<file path="config.mk">
export PLATFORM = asap7
export DESIGN_NAME = sram_write_sequencer
export DESIGN_NICKNAME = d
export VERILOG_FILES = /design/src/rtl/sram_write_sequencer_pkg.sv /design/src/rtl/sram_write_sequencer_rr_arbiter.sv /design/src/rtl/sram_write_sequencer.sv
export SDC_FILE = /design/constraint.sdc
export NUM_CORES = 1
export LEC_CHECK = 0
export ABC_AREA = 1
export BUFFER_PORTS_ARGS = -buffer_cell BUFx4_ASAP7_75t_R
export CAP_MARGIN = 20
export CORE_UTILIZATION = 52
export CORNER = BC
export CTS_CLUSTER_SIZE = 10
export DETAILED_ROUTE_END_ITERATION = 8
export HOLD_SLACK_MARGIN = 3.0
export PLACE_DENSITY = 0.81
export SLEW_MARGIN = 20
export SYNTH_ARGS = -nofsm -noshare
export SYNTH_HDL_FRONTEND = slang
export SYNTH_SLANG_ARGS = --single-unit
</file>
<file path="constraint.sdc">
# times in ps, capacitances in fF
create_clock -name clk -period 180 [get_ports clk]
set_input_delay 36 -clock clk [delete_from_list [all_inputs] [get_ports clk]]
set_output_delay 36 -clock clk [all_outputs]
set_load 0.5 [all_outputs]
</file>
<file path="src/rtl/sram_write_sequencer_pkg.sv">
// Shared types for the SRAM write sequencer: controller state and index sizing.
package sram_write_sequencer_pkg;

    typedef enum logic {
        CLEAR = 1'b0,
        ARB   = 1'b1
    } sram_seq_state_t;

    // Width needed to index n items; never less than one bit.
    function automatic int unsigned index_width(input int unsigned n);
        return (n > 1) ? $clog2(n) : 1;
    endfunction

endpackage

</file>
<file path="src/rtl/sram_write_sequencer_rr_arbiter.sv">
// Round-robin arbiter: one-hot grant to the first request at or above the
// rotating priority pointer; the pointer moves past the winner on update_lru.
module rr_arbiter
    import sram_write_sequencer_pkg::*;
#(
    parameter int unsigned NUM_REQUESTERS = 2
) (
    input  logic                      clk,
    input  logic                      reset,
    input  logic [NUM_REQUESTERS-1:0] request,
    input  logic                      update_lru,
    output logic [NUM_REQUESTERS-1:0] grant_oh
);

    localparam int unsigned PTR_WIDTH = index_width(NUM_REQUESTERS);

    logic [PTR_WIDTH-1:0]        pointer;
    logic [PTR_WIDTH-1:0]        next_pointer;
    logic [NUM_REQUESTERS-1:0]   rotated;
    logic [NUM_REQUESTERS-1:0]   grant_rot;
    logic                        found;

    // Rotate requests so the pointer sits at bit 0, pick the lowest set bit,
    // then rotate the grant back into requester order.
    always_comb begin
        rotated      = NUM_REQUESTERS'({request, request} >> pointer);
        grant_rot    = '0;
        next_pointer = pointer;
        found        = 1'b0;
        for (int unsigned k = 0; k < NUM_REQUESTERS; k++) begin
            if (!found && rotated[k]) begin
                found        = 1'b1;
                grant_rot[k] = 1'b1;
                next_pointer = PTR_WIDTH'((32'(pointer) + k + 1) % NUM_REQUESTERS);
            end
        end
        grant_oh = NUM_REQUESTERS'(({grant_rot, grant_rot} << pointer) >> NUM_REQUESTERS);
    end

    always_ff @(posedge clk or posedge reset) begin
        if (reset) begin
            pointer <= '0;
        end else if (update_lru) begin
            pointer <= next_pointer;
        end
    end

endmodule

</file>
<file path="src/rtl/sram_write_sequencer.sv">
// Owns the single write port of a sram_2r1w: clears every entry after reset or
// flush, otherwise grants the port round-robin to valid/ready requesters.
module sram_write_sequencer
    import sram_write_sequencer_pkg::*;
#(
    parameter int unsigned           NUM_REQUESTERS = 2,
    parameter int unsigned           DATA_WIDTH     = 32,
    parameter int unsigned           SIZE           = 1024,
    parameter int unsigned           ADDR_WIDTH     = $clog2(SIZE),
    parameter logic [DATA_WIDTH-1:0] CLEAR_VALUE    = '0,
    parameter bit                    CLEAR_ON_RESET = 1'b1
) (
    input  logic                                      clk,
    input  logic                                      reset,
    input  logic                                      flush_en,
    input  logic [NUM_REQUESTERS-1:0]                 req_valid,
    input  logic [NUM_REQUESTERS-1:0][ADDR_WIDTH-1:0] req_addr,
    input  logic [NUM_REQUESTERS-1:0][DATA_WIDTH-1:0] req_data,
    output logic [NUM_REQUESTERS-1:0]                 req_ready,
    output logic                                      init_done,
    output logic                                      sram_write_en,
    output logic [ADDR_WIDTH-1:0]                     sram_write_addr,
    output logic [DATA_WIDTH-1:0]                     sram_write_data
);

    localparam logic [ADDR_WIDTH-1:0] LAST_ADDR   = ADDR_WIDTH'(SIZE - 1);
    localparam sram_seq_state_t       RESET_STATE = CLEAR_ON_RESET ? CLEAR : ARB;
    localparam logic                  RESET_DONE  = CLEAR_ON_RESET ? 1'b0 : 1'b1;

    sram_seq_state_t           state, state_next;
    logic [ADDR_WIDTH-1:0]     clear_count, clear_count_next;
    logic                      init_done_next;
    logic                      write_en_next;
    logic [ADDR_WIDTH-1:0]     write_addr_next;
    logic [DATA_WIDTH-1:0]     write_data_next;

    logic                      arb_live;
    logic                      flush_take;
    logic                      clear_step;
    logic                      transfer;
    logic [NUM_REQUESTERS-1:0] arb_request;
    logic [NUM_REQUESTERS-1:0] grant;
    logic [ADDR_WIDTH-1:0]     sel_addr;
    logic [DATA_WIDTH-1:0]     sel_data;

    // Arbitration waits for init_done so the first grant lands the cycle after
    // the final clear write; an accepted flush issues clear write 0 at once,
    // putting the clear writes at T+1..T+SIZE.
    assign arb_live    = (state == ARB) && init_done;
    assign flush_take  = arb_live && flush_en;
    assign clear_step  = (state == CLEAR) || flush_take;
    assign arb_request = (arb_live && !flush_en && !reset) ? req_valid : '0;
    assign transfer    = |grant;
    assign req_ready   = grant;

    rr_arbiter #(
        .NUM_REQUESTERS(NUM_REQUESTERS)
    ) u_arbiter (
        .clk       (clk),
        .reset     (reset),
        .request   (arb_request),
        .update_lru(transfer),
        .grant_oh  (grant)
    );

    always_comb begin
        sel_addr = '0;
        sel_data = '0;
        for (int unsigned i = 0; i < NUM_REQUESTERS; i++) begin
            if (grant[i]) begin
                sel_addr = sel_addr | req_addr[i];
                sel_data = sel_data | req_data[i];
            end
        end
    end

    always_comb begin
        state_next       = state;
        clear_count_next = clear_count;
        write_en_next    = 1'b0;
        write_addr_next  = sram_write_addr;
        write_data_next  = sram_write_data;
        init_done_next   = (state == ARB) && !flush_take;
        if (clear_step) begin
            write_en_next   = 1'b1;
            write_addr_next = clear_count;
            write_data_next = CLEAR_VALUE;
            if (clear_count == LAST_ADDR) begin
                state_next       = ARB;
                clear_count_next = '0;
            end else begin
                state_next       = CLEAR;
                clear_count_next = clear_count + 1'b1;
            end
        end else if (transfer) begin
            write_en_next   = 1'b1;
            write_addr_next = sel_addr;
            write_data_next = sel_data;
        end
    end

    always_ff @(posedge clk or posedge reset) begin
        if (reset) begin
            state           <= RESET_STATE;
            clear_count     <= '0;
            init_done       <= RESET_DONE;
            sram_write_en   <= 1'b0;
            sram_write_addr <= '0;
            sram_write_data <= '0;
        end else begin
            state           <= state_next;
            clear_count     <= clear_count_next;
            init_done       <= init_done_next;
            sram_write_en   <= write_en_next;
            sram_write_addr <= write_addr_next;
            sram_write_data <= write_data_next;
        end
    end

endmodule

</file>
==> impl_metrics.toml, run 1 <==
[finish]
antenna_cells = 0
n_fill_cell = 443
layout_commonest_cell = "BUFx4"
finish.net_count = 665
multi_input_area_um2 = 25.6
area_delta_synth_final_pct = 49.5
final_layout_size_suffix_gt1_frac = 0.397
final_cell_mix = "BUFx4 (132), NAND2x1 (93), INVx1 (62)"
ff_latch_area_um2 = 21.2

[synthesis]
ys_types = 22
syn_inst = 356
yosysWarnings = 1
netlist_area_um2 = 49.5
avgSynthCellArea_um2 = 0.139
synth_area_leaders = "DFFASRHQNx1 (43%), NAND2x1 (19%), NAND3x1 (11%)"
ys_seq_elements = 56
synth_seq_area_share = 0.429
synth_top_area_cell = "DFFASRHQNx1"
synth_top_cell_area_share = 0.429

[sta]
finalClockSkew_ps = 4.82
post-route-period-util = 1.11
finalSetupTns_ps = -540
max_slew_margin = 0.782
fmax_mhz = 5010
setup_slack_ps = -19.6
setup_viol = 49
hold_viol = 0
slew_viol_final = 0
hold_slack_ps = 6.56
fin_crit_ps = 200
tightest_slew_ps = 69.9
rsz0062_at_grt = "yes"

[outcome]
status = "finished with violations"
failed_checks = "negative setup slack"

[clocking]
clock_latency_ps = 43
cts_hold_buffers = 0
clock-sinks = 56
cts_tree = "built"
clockBufferDepth = 2
cts_made_buffers = 5
htreeDepth = 2
clockRootBuffer = "BUFx2"
clk_pin_slew_ps = 37

[route]
drt_first_pass_iters = 3
m4WireLength_um = 152
ant_nets = 0
drt-m2-wl_um = 368
dr_total_vias = 3726
post_drt_wl_per_cell_um = 1.72
drcViolationCount = 0
wl_m3_um = 518
drt-initial-drc-count = 53
routed.top_layer = "M5"
wirelength_um = 1110
via_per_inst = 5.76

[setup_path]
path_class = "reg2reg"
worstSetupStartpoint = "init_done"
crit_end = "sram_write_addr[0]"
rrSetupSlack_ps = -20
reg2reg_from = "init_done"
critical_path.max_fanout = 8
crit_path_max_incr_delay_ps = 50
worstPathCellList = "NOR2x1 -> NAND3x1 -> BUFx3 -> INVx3 -> NOR2x2 -> BUFx6f -> BUFx12f -> NOR2x1 -> AOI21x1"
r2r-end = "sram_write_addr[0]"
timing.critical_path.mode_cell = "NOR2x1"
required_ps = 209
cp-start-kind = "flop"
cp-end-kind = "flop"
cp_slowest_cell = "DFFASRHQNx1"
arrival_ps = 229
r2r_cells = 9

[run]
cap_violations = 0

[grt]
grt_overflow_total = 0
grt_pass1_vias = 3751
grt_usage = 0.0984
grt_max_degree = 29
grt_first_pass_wirelength_um = 1740

[power_and_ir_drop]
vdd_drop_max_uv = 8430
p_per_area_nw_per_um2 = 23600
power_mw = 1.74
leakagePower_nw = 44.7

[place]
pre_cts_ws_ps = -3.08
dpl.hpwl_um = 839
io_buffers = 134
gp_congestion = 0.527

[die]
ios = 135
die_w_um = 11.8
design.die.area_um2 = 138
core_um2 = 91.9
die_h_um = 11.8
row_count = 35
start_util = 0.539

[worst_hold_path]
whs_path_depth = 3
hold_path.class = "in2reg"
==> kinds of logic (layout without fill, tap and decap cells) <==
| logic type | count (synthesis) | count (layout) | synth area share |
|---|---|---|---|
| flip-flops | 56 | 56 | 0.429 |
| AO/OA/AOI/OAI | 25 | 25 | 0.0648 |
| XOR/XNOR | 6 | 6 | 0.0194 |
| other | 1 | 56 | 0.000884 |
| buffers and inverters | 82 | 248 | 0.0910 |
| AND/OR/NAND/NOR | 186 | 186 | 0.395 |
==> routing by layer <==
| metal | vias up | GRT usage |
|---|---|---|
| M2 | 1946 | 0.218 |
| M5 | 0 | 0.0363 |
| M7 | - | 0 |
| M4 | 73 | 0.0389 |
| M1 | 1444 | - |
| M6 | 0 | 0 |
| M3 | 263 | 0.192 |
==> worst max-delay path, delay by kind of cell (launching register included) <==
family | cells | cell delay (ps)
AOI/OAI and AO/OA | 1 | 8
buffers and inverters | 4 | 59
DFF | 1 | 50
and+or+nand+nor | 4 | 63
==> worst min-delay path by stage <==
stage	start	endpoint	slack, ps
6_report	req_data[28]	sram_write_data[28]	7
3_5_place_dp	clear_count[9]	state	46
3_3_place_gp	clear_count[9]	state	45
2_1_floorplan	req_addr[0]	sram_write_addr[0]	39
4_1_cts	req_data[0]	sram_write_data[0]	6
5_1_grt	req_data[28]	sram_write_data[28]	4
==> stage by stage <==
step | cell area (um2) | util | std cells
finish | 74.0 | 0.806 | 647
global route | 74.0 | 0.806 | 647
CTS | 72.5 | 0.790 | 647
detailed placement | 68.7 | 0.748 | 623
global placement | 68.7 | 0.748 | 623
floorplan | 51.9 | - | 411
==> area by class of cell <==
| cell class | count | share of cell area |
|---|---|---|
| Clock inverter | 1 | 0.000985 |
| Tie cell | 56 | 0.0331 |
| Sequential cell | 56 | 0.287 |
| Inverter | 66 | 0.0404 |
| Clock buffer | 7 | 0.00906 |
| Timing Repair Buffer | 174 | 0.257 |
| Tap cell | 70 | 0.0276 |
| Multi-Input combinational cell | 217 | 0.345 |
==> registers in the layout, summed over array words and instances, names as in the netlist <==
signal,cells
clear_count,10
init_done,1
sram_write_addr,10
sram_write_data,32
sram_write_en,1
state,1
u_arbiter.pointer,1
==> synth_stat cells <==
cell type,instances
NOR3x1,10
AND2x2,9
INVx2,1
AND3x1,1
OAI21x1,3
NOR2x1,20
TIEHIx1,1
AO21x1,3
INVx1,65
XOR2x2,5
AOI21x1,10
OR2x2,1
DFFASRHQNx1,56
NAND3x1,35
NAND2x1,110
AOI211x1,7
OA21x2,2
XNOR2x2,1
BUFx4f,1
BUFx2,4
BUFx3,7
BUFx6f,4
==> power breakdown <==
part           internal (mW)  switching, mW
Clock                 0.0866          0.148
Combinational          0.511          0.447
Sequential             0.484         0.0663
Total                   1.08          0.662
==> repair_timing <==
item | 4_1_cts | 5_1_grt
setup buffers | 11 | 2
endpoints found under the setup margin | 41 | 54
pin swaps | 14 | 17
resized for setup | 36 | 27
gates cloned | 5 | 0
Note: power is estimated with default switching activity, not from simulation.
==> inputs of run 2 (changes only) <==
--- a/config.mk
+++ b/config.mk
@@ -8,8 +8,10 @@
 export ABC_AREA = 1
 export BUFFER_PORTS_ARGS = -buffer_cell BUFx4_ASAP7_75t_R
 export CAP_MARGIN = 20
+export CORE_ASPECT_RATIO = 0.5
 export CORE_UTILIZATION = 52
 export CORNER = BC
+export CTS_CLUSTER_DIAMETER = 20
 export CTS_CLUSTER_SIZE = 10
 export DETAILED_ROUTE_END_ITERATION = 8
 export HOLD_SLACK_MARGIN = 3.0
==> impl_metrics.toml, run 2 (same netlist as run 1, synthesis figures left out) <==
[route]
wirelength_um = 1080
drt-m2-wl_um = 350
wl_m3_um = 516
dr_total_vias = 3713
ant_nets = 0
m4WireLength_um = 96
drt_first_pass_iters = 5
via_per_inst = 5.90
drcViolationCount = 0
post_drt_wl_per_cell_um = 1.72
drt-initial-drc-count = 51

[clocking]
clk_pin_slew_ps = 21
clockRootBuffer = "BUFx4"
clockBufferDepth = 2
clock_latency_ps = 45
cts_tree = "built"
cts_hold_buffers = 0
cts_made_buffers = 5
htreeDepth = 2
clock-sinks = 56

[worst_hold_path]
hold_start = "req_data[8]"
hold_path.class = "in2reg"
hold_end = "sram_write_data[8]"
whs_path_depth = 3

[setup_path]
arrival_ps = 166
cp-start-kind = "flop"
worstPathCellList = "NOR2x1 -> NAND2x1 -> AOI211x1 -> BUFx6f -> BUFx6f"
reg2reg_from = "init_done"
r2r-end = "sram_write_addr[7]"
critical_path.max_fanout = 2
rrSetupSlack_ps = -15
path_class = "reg2out"
r2r_cells = 8
critical_path_buf_inv_count = 2
cp_slowest_cell = "DFFASRHQNx1"
crit_path_max_incr_delay_ps = 47
timing.critical_path.mode_cell = "BUFx6f"
required_ps = 144
cp-end-kind = "output port"
crit_family = "flip-flops"

[power_and_ir_drop]
leakagePower_nw = 44.7
p_per_area_nw_per_um2 = 22600
vdd_drop_max_uv = 9560

[finish]
area_delta_synth_final_pct = 48.2
n_fill_cell = 476
fin_area_um2 = 73.4
layout.cells.non_filler = 629
final_layout_size_suffix_gt1_frac = 0.409
layout_commonest_cell = "BUFx4"
top_regs = "sram_write_data: 32 flops, clear_count: 10 flops, sram_write_addr: 10 flops"
antenna_cells = 0
finish.net_count = 670
largest_reg_flops = 32
largest-register = "sram_write_data"
final_cell_mix = "BUFx4 (136), NAND2x1 (79), INVx1 (64)"

[sta]
hold_slack_ps = 8.32
post-route-period-util = 1.12
fmax_mhz = 4960
hold_viol = 0
max_slew_margin = 0.802
finalClockSkew_ps = 3.45
finalSetupTns_ps = -404
tightest_slew_ps = 63.3
rsz0062_at_grt = "yes"
fin_crit_ps = 202
setup_viol = 45
setup_slack_ps = -21.6
slew_viol_final = 0

[die]
design.die.area_um2 = 141
start_util = 0.533
die_w_um = 15.8
row_count = 25
ios = 135
core_um2 = 92.9
die_h_um = 8.90

[place]
gp_congestion = 0.545
dpl.hpwl_um = 823
place_area_um2 = 68.2
io_buffers = 134
pre_cts_ws_ps = -2.90
place_inst = 605

[grt]
grt_overflow_total = 0
grt_max_degree = 35
grt_usage = 0.0944
grt_first_pass_wirelength_um = 1670
grt_pass1_vias = 3677

[outcome]
status = "finished with violations"
failed_checks = "negative setup slack"

[run]
cap_violations = 0
[run 2: changes by cell type in the layout (fill, tap and decap cells not counted), sizes merged]
cell	before	now
BUF	181	184
INV	67	66
[run 2: timing repair]
item / in CTS / in global routing
gates resized for setup: 12 / 52
setup buffers: 8 / 6
gates cloned: 3 / 3
pin swaps: 6 / 15
setup endpoints to repair: 13 / 50
endpoints found under the hold margin: 0 / 0
[run 2: layout make-up]
| type | count | area, um2 | share of cell area |
|---|---|---|---|
| multi-input combinational | 217 | 25.9 | 0.354 |
| sequential | 56 | 21.2 | 0.289 |
| timing repair buffer | 179 | 18.9 | 0.257 |
| inverter | 66 | 2.93 | 0.0399 |
| tie | 56 | 2.45 | 0.0334 |
| tap | 50 | 1.46 | 0.0199 |
| clock buffer | 5 | 0.510 | 0.00696 |
[run 2: through the flow]
stage | power (mW) | util
6_report | 1.66 | 0.789
5_1_grt | 1.71 | 0.789
4_1_cts | 1.53 | 0.755
3_5_place_dp | 1.28 | 0.734
3_3_place_gp | 1.27 | 0.734
2_1_floorplan | 1.05 | -
[run 2: how the worst max path moves through the flow]
| stage | start | slack [ps] | cells past startpoint | endpoint |
|---|---|---|---|---|
| 3_3_place_gp | flush_en | -0.8 | 8 | sram_write_addr[4] |
| 5_1_grt | init_done | -28 | 5 | req_ready[0] |
| 3_5_place_dp | flush_en | -3 | 8 | sram_write_addr[4] |
| 2_1_floorplan | init_done | 5 | 8 | sram_write_data[10] |
| 6_report | init_done | -22 | 5 | req_ready[0] |
| 4_1_cts | init_done | -20 | 5 | req_ready[0] |
[run 2: per-layer routing]
metal / track usage / share of wire
M2: 0.188 / 0.32
M6: 0 / 0
M3: 0.193 / 0.48
M5: 0.0548 / 0.11
M7: 0 / 0
M4: 0.0269 / 0.089
[run 2: worst register-to-register path, stage by stage (launching register included)]
cell         delay, ps
DFFASRHQNx1         47
NOR2x1              16
NAND2x1             12
BUFx3               15
OAI21x1             12
NOR2x2              28
BUFx6f              27
AND2x4              17
AOI21x1              8
[run 2: power breakdown]
group	internal (mW)	switching, mW	leakage (nW)	total (mW)
Sequential	0.484	0.0666	6.03	0.550
Combinational	0.468	0.433	38.3	0.901
Clock	0.0679	0.138	0.381	0.206
==> inputs of run 3 (changes only) <==
--- a/config.mk
+++ b/config.mk
@@ -16,6 +16,7 @@
 export DETAILED_ROUTE_END_ITERATION = 8
 export HOLD_SLACK_MARGIN = 3.0
 export PLACE_DENSITY = 0.81
+export SETUP_SLACK_MARGIN = 40.0
 export SLEW_MARGIN = 20
 export SYNTH_ARGS = -nofsm -noshare
 export SYNTH_HDL_FRONTEND = slang
==> impl_metrics.toml, run 3 (same netlist as run 1, synthesis figures left out) <==
[power_and_ir_drop]
clkPwrFrac = 0.154
p_int_mw = 1.32
vdd_drop_max_uv = 8420
leakagePower_nw = 59.6
power_frac_seq = 0.267
p_per_area_nw_per_um2 = 24600
netSwitchingFraction = 0.368
p_switching_mw = 0.771
pwr-share-comb = 0.579

[grt]
grt_max_degree = 57
grt_overflow_total = 0
grt_first_pass_wirelength_um = 1950
grt_usage = 0.110
grt_pass1_vias = 4172

[finish]
fin_area_um2 = 85.0
n_fill_cell = 273
final_layout_size_suffix_gt1_frac = 0.518
ff_latch_area_um2 = 21.2
largest-register = "sram_write_data"
top_regs = "sram_write_data: 32 flops, clear_count: 10 flops, sram_write_addr: 10 flops"
largest_reg_flops = 32
multi_input_area_um2 = 26.6
layout.cells.non_filler = 714
finish.net_count = 752
layout_commonest_cell = "BUFx3"
final_cell_mix = "BUFx3 (95), BUFx4 (93), NAND2x1 (76)"
antenna_cells = 0
area_delta_synth_final_pct = 71.7

[sta]
fin_crit_ps = 205
hold_slack_ps = 6.90
max_slew_margin = 0.649
finalClockSkew_ps = 4.80
post-route-period-util = 1.14
rsz0062_at_grt = "yes"
finalSetupTns_ps = -641
setup_viol = 51
slew_viol_final = 0
setup_slack_ps = -25.1
fmax_mhz = 4880
tightest_slew_ps = 112
hold_viol = 0

[route]
drt-initial-drc-count = 47
ant_nets = 0
via_per_inst = 6.28
post_drt_wl_per_cell_um = 2.10
drcViolationCount = 0
dr_total_vias = 4485
wirelength_um = 1500
drt_first_pass_iters = 4

[die]
start_util = 0.533
row_count = 25
design.die.area_um2 = 141
core_um2 = 92.9
die_w_um = 15.8
die_h_um = 8.90
ios = 135

[run]
cap_violations = 0

[outcome]
failed_checks = "negative setup slack"
status = "finished with violations"

[place]
place_inst = 604
io_buffers = 134
gp_congestion = 0.554
dpl.hpwl_um = 832
place_area_um2 = 68.5
pre_cts_ws_ps = -4.63

[worst_hold_path]
hold_path.class = "in2reg"
hold_start = "req_data[18]"

[setup_path]
cp-start-kind = "flop"
required_ps = 144
arrival_ps = 169
worstPathCellList = "NOR2x1 -> NAND2x1 -> AOI211x1 -> BUFx6f -> BUFx6f"
cp-end-kind = "output port"
critical_path.max_fanout = 2
reg2reg_from = "state"
cp_slowest_cell = "DFFASRHQNx1"
path_class = "reg2out"
rrSetupSlack_ps = -19
critical_path_buf_inv_count = 2
timing.critical_path.mode_cell = "BUFx6f"
worstSetupStartpoint = "state"
crit_family = "flip-flops"
crit_path_max_incr_delay_ps = 49

[clocking]
clock-sinks = 56
cts_made_buffers = 5
clockBufferDepth = 2
cts_tree = "built"
clock_latency_ps = 47
htreeDepth = 2
clockRootBuffer = "BUFx4"
clk_pin_slew_ps = 25
-- run 3: changes by cell type in the layout (fill, tap and decap cells not counted), sizes merged --
cell	change
BUF	+85
-- run 3: layout make-up --
cell class                      instances  share of cell area
Clock buffer                            8              0.0136
Inverter                               66              0.0376
Multi-Input combinational cell        217               0.312
Sequential cell                        56               0.250
Tap cell                               50              0.0172
Tie cell                               56              0.0288
Timing Repair Buffer                  261               0.341
-- run 3: layer usage --
layer	part of all wire	vias up	global-route usage	routed length, um
M7	0	-	0	0
M3	0.51	367	0.234	770
M2	0.30	2384	0.218	444
M1	-	1618	-	-
M4	0.12	116	0.0340	181
M5	0.069	0	0.0508	103
M6	0	0	0	0
-- run 3: what timing repair did --
| item | in CTS | in global routing |
|---|---|---|
| pin swaps | 17 | 33 |
| resized for setup | 111 | 55 |
| endpoints found under the hold margin | 0 | 0 |
| hold buffers | 0 | 0 |
| gates cloned | 5 | 2 |
| setup endpoints to repair | 101 | 101 |
| setup buffers | 53 | 42 |
-- run 3: path summary, 6_finish.rpt --
check / endpoint / cells after the start
worst max-delay path: req_ready[0] / 5
worst min-delay path: sram_write_data[18] / 3
worst max register to register: sram_write_addr[2] / 9
worst min register to register: state / 1
max in group asynchronous: sram_write_data[11] / 3
min in group asynchronous: state / 3
-- run 3: power by group through the flow --
stage,combinational [mW],clock [mW],sequential [mW]
3_3_place_gp,0.741,0,0.558
5_1_grt,1.24,0.330,0.562
4_1_cts,1.01,0.320,0.550
3_5_place_dp,0.748,0,0.559
2_1_floorplan,0.531,0,0.561
6_report,1.21,0.322,0.558
-- run 3: worst register-to-register path, stage by stage (launching register included) --
cell and delay (ps):
DFFASRHQNx1 49, NOR2x1 17, NAND2x1 12, BUFx3 16, OAI21x1 13, NOR2x2 20
BUFx3 20, BUFx6f 15, AND2x4 16, AOI21x1 8
-- run 3: stage by stage --
step | utilization | total power [mW]
finish | 0.914 | 2.09
global placement | 0.737 | 1.30
global route | 0.914 | 2.13
detailed placement | 0.737 | 1.31
CTS | 0.840 | 1.88
floorplan | - | 1.09
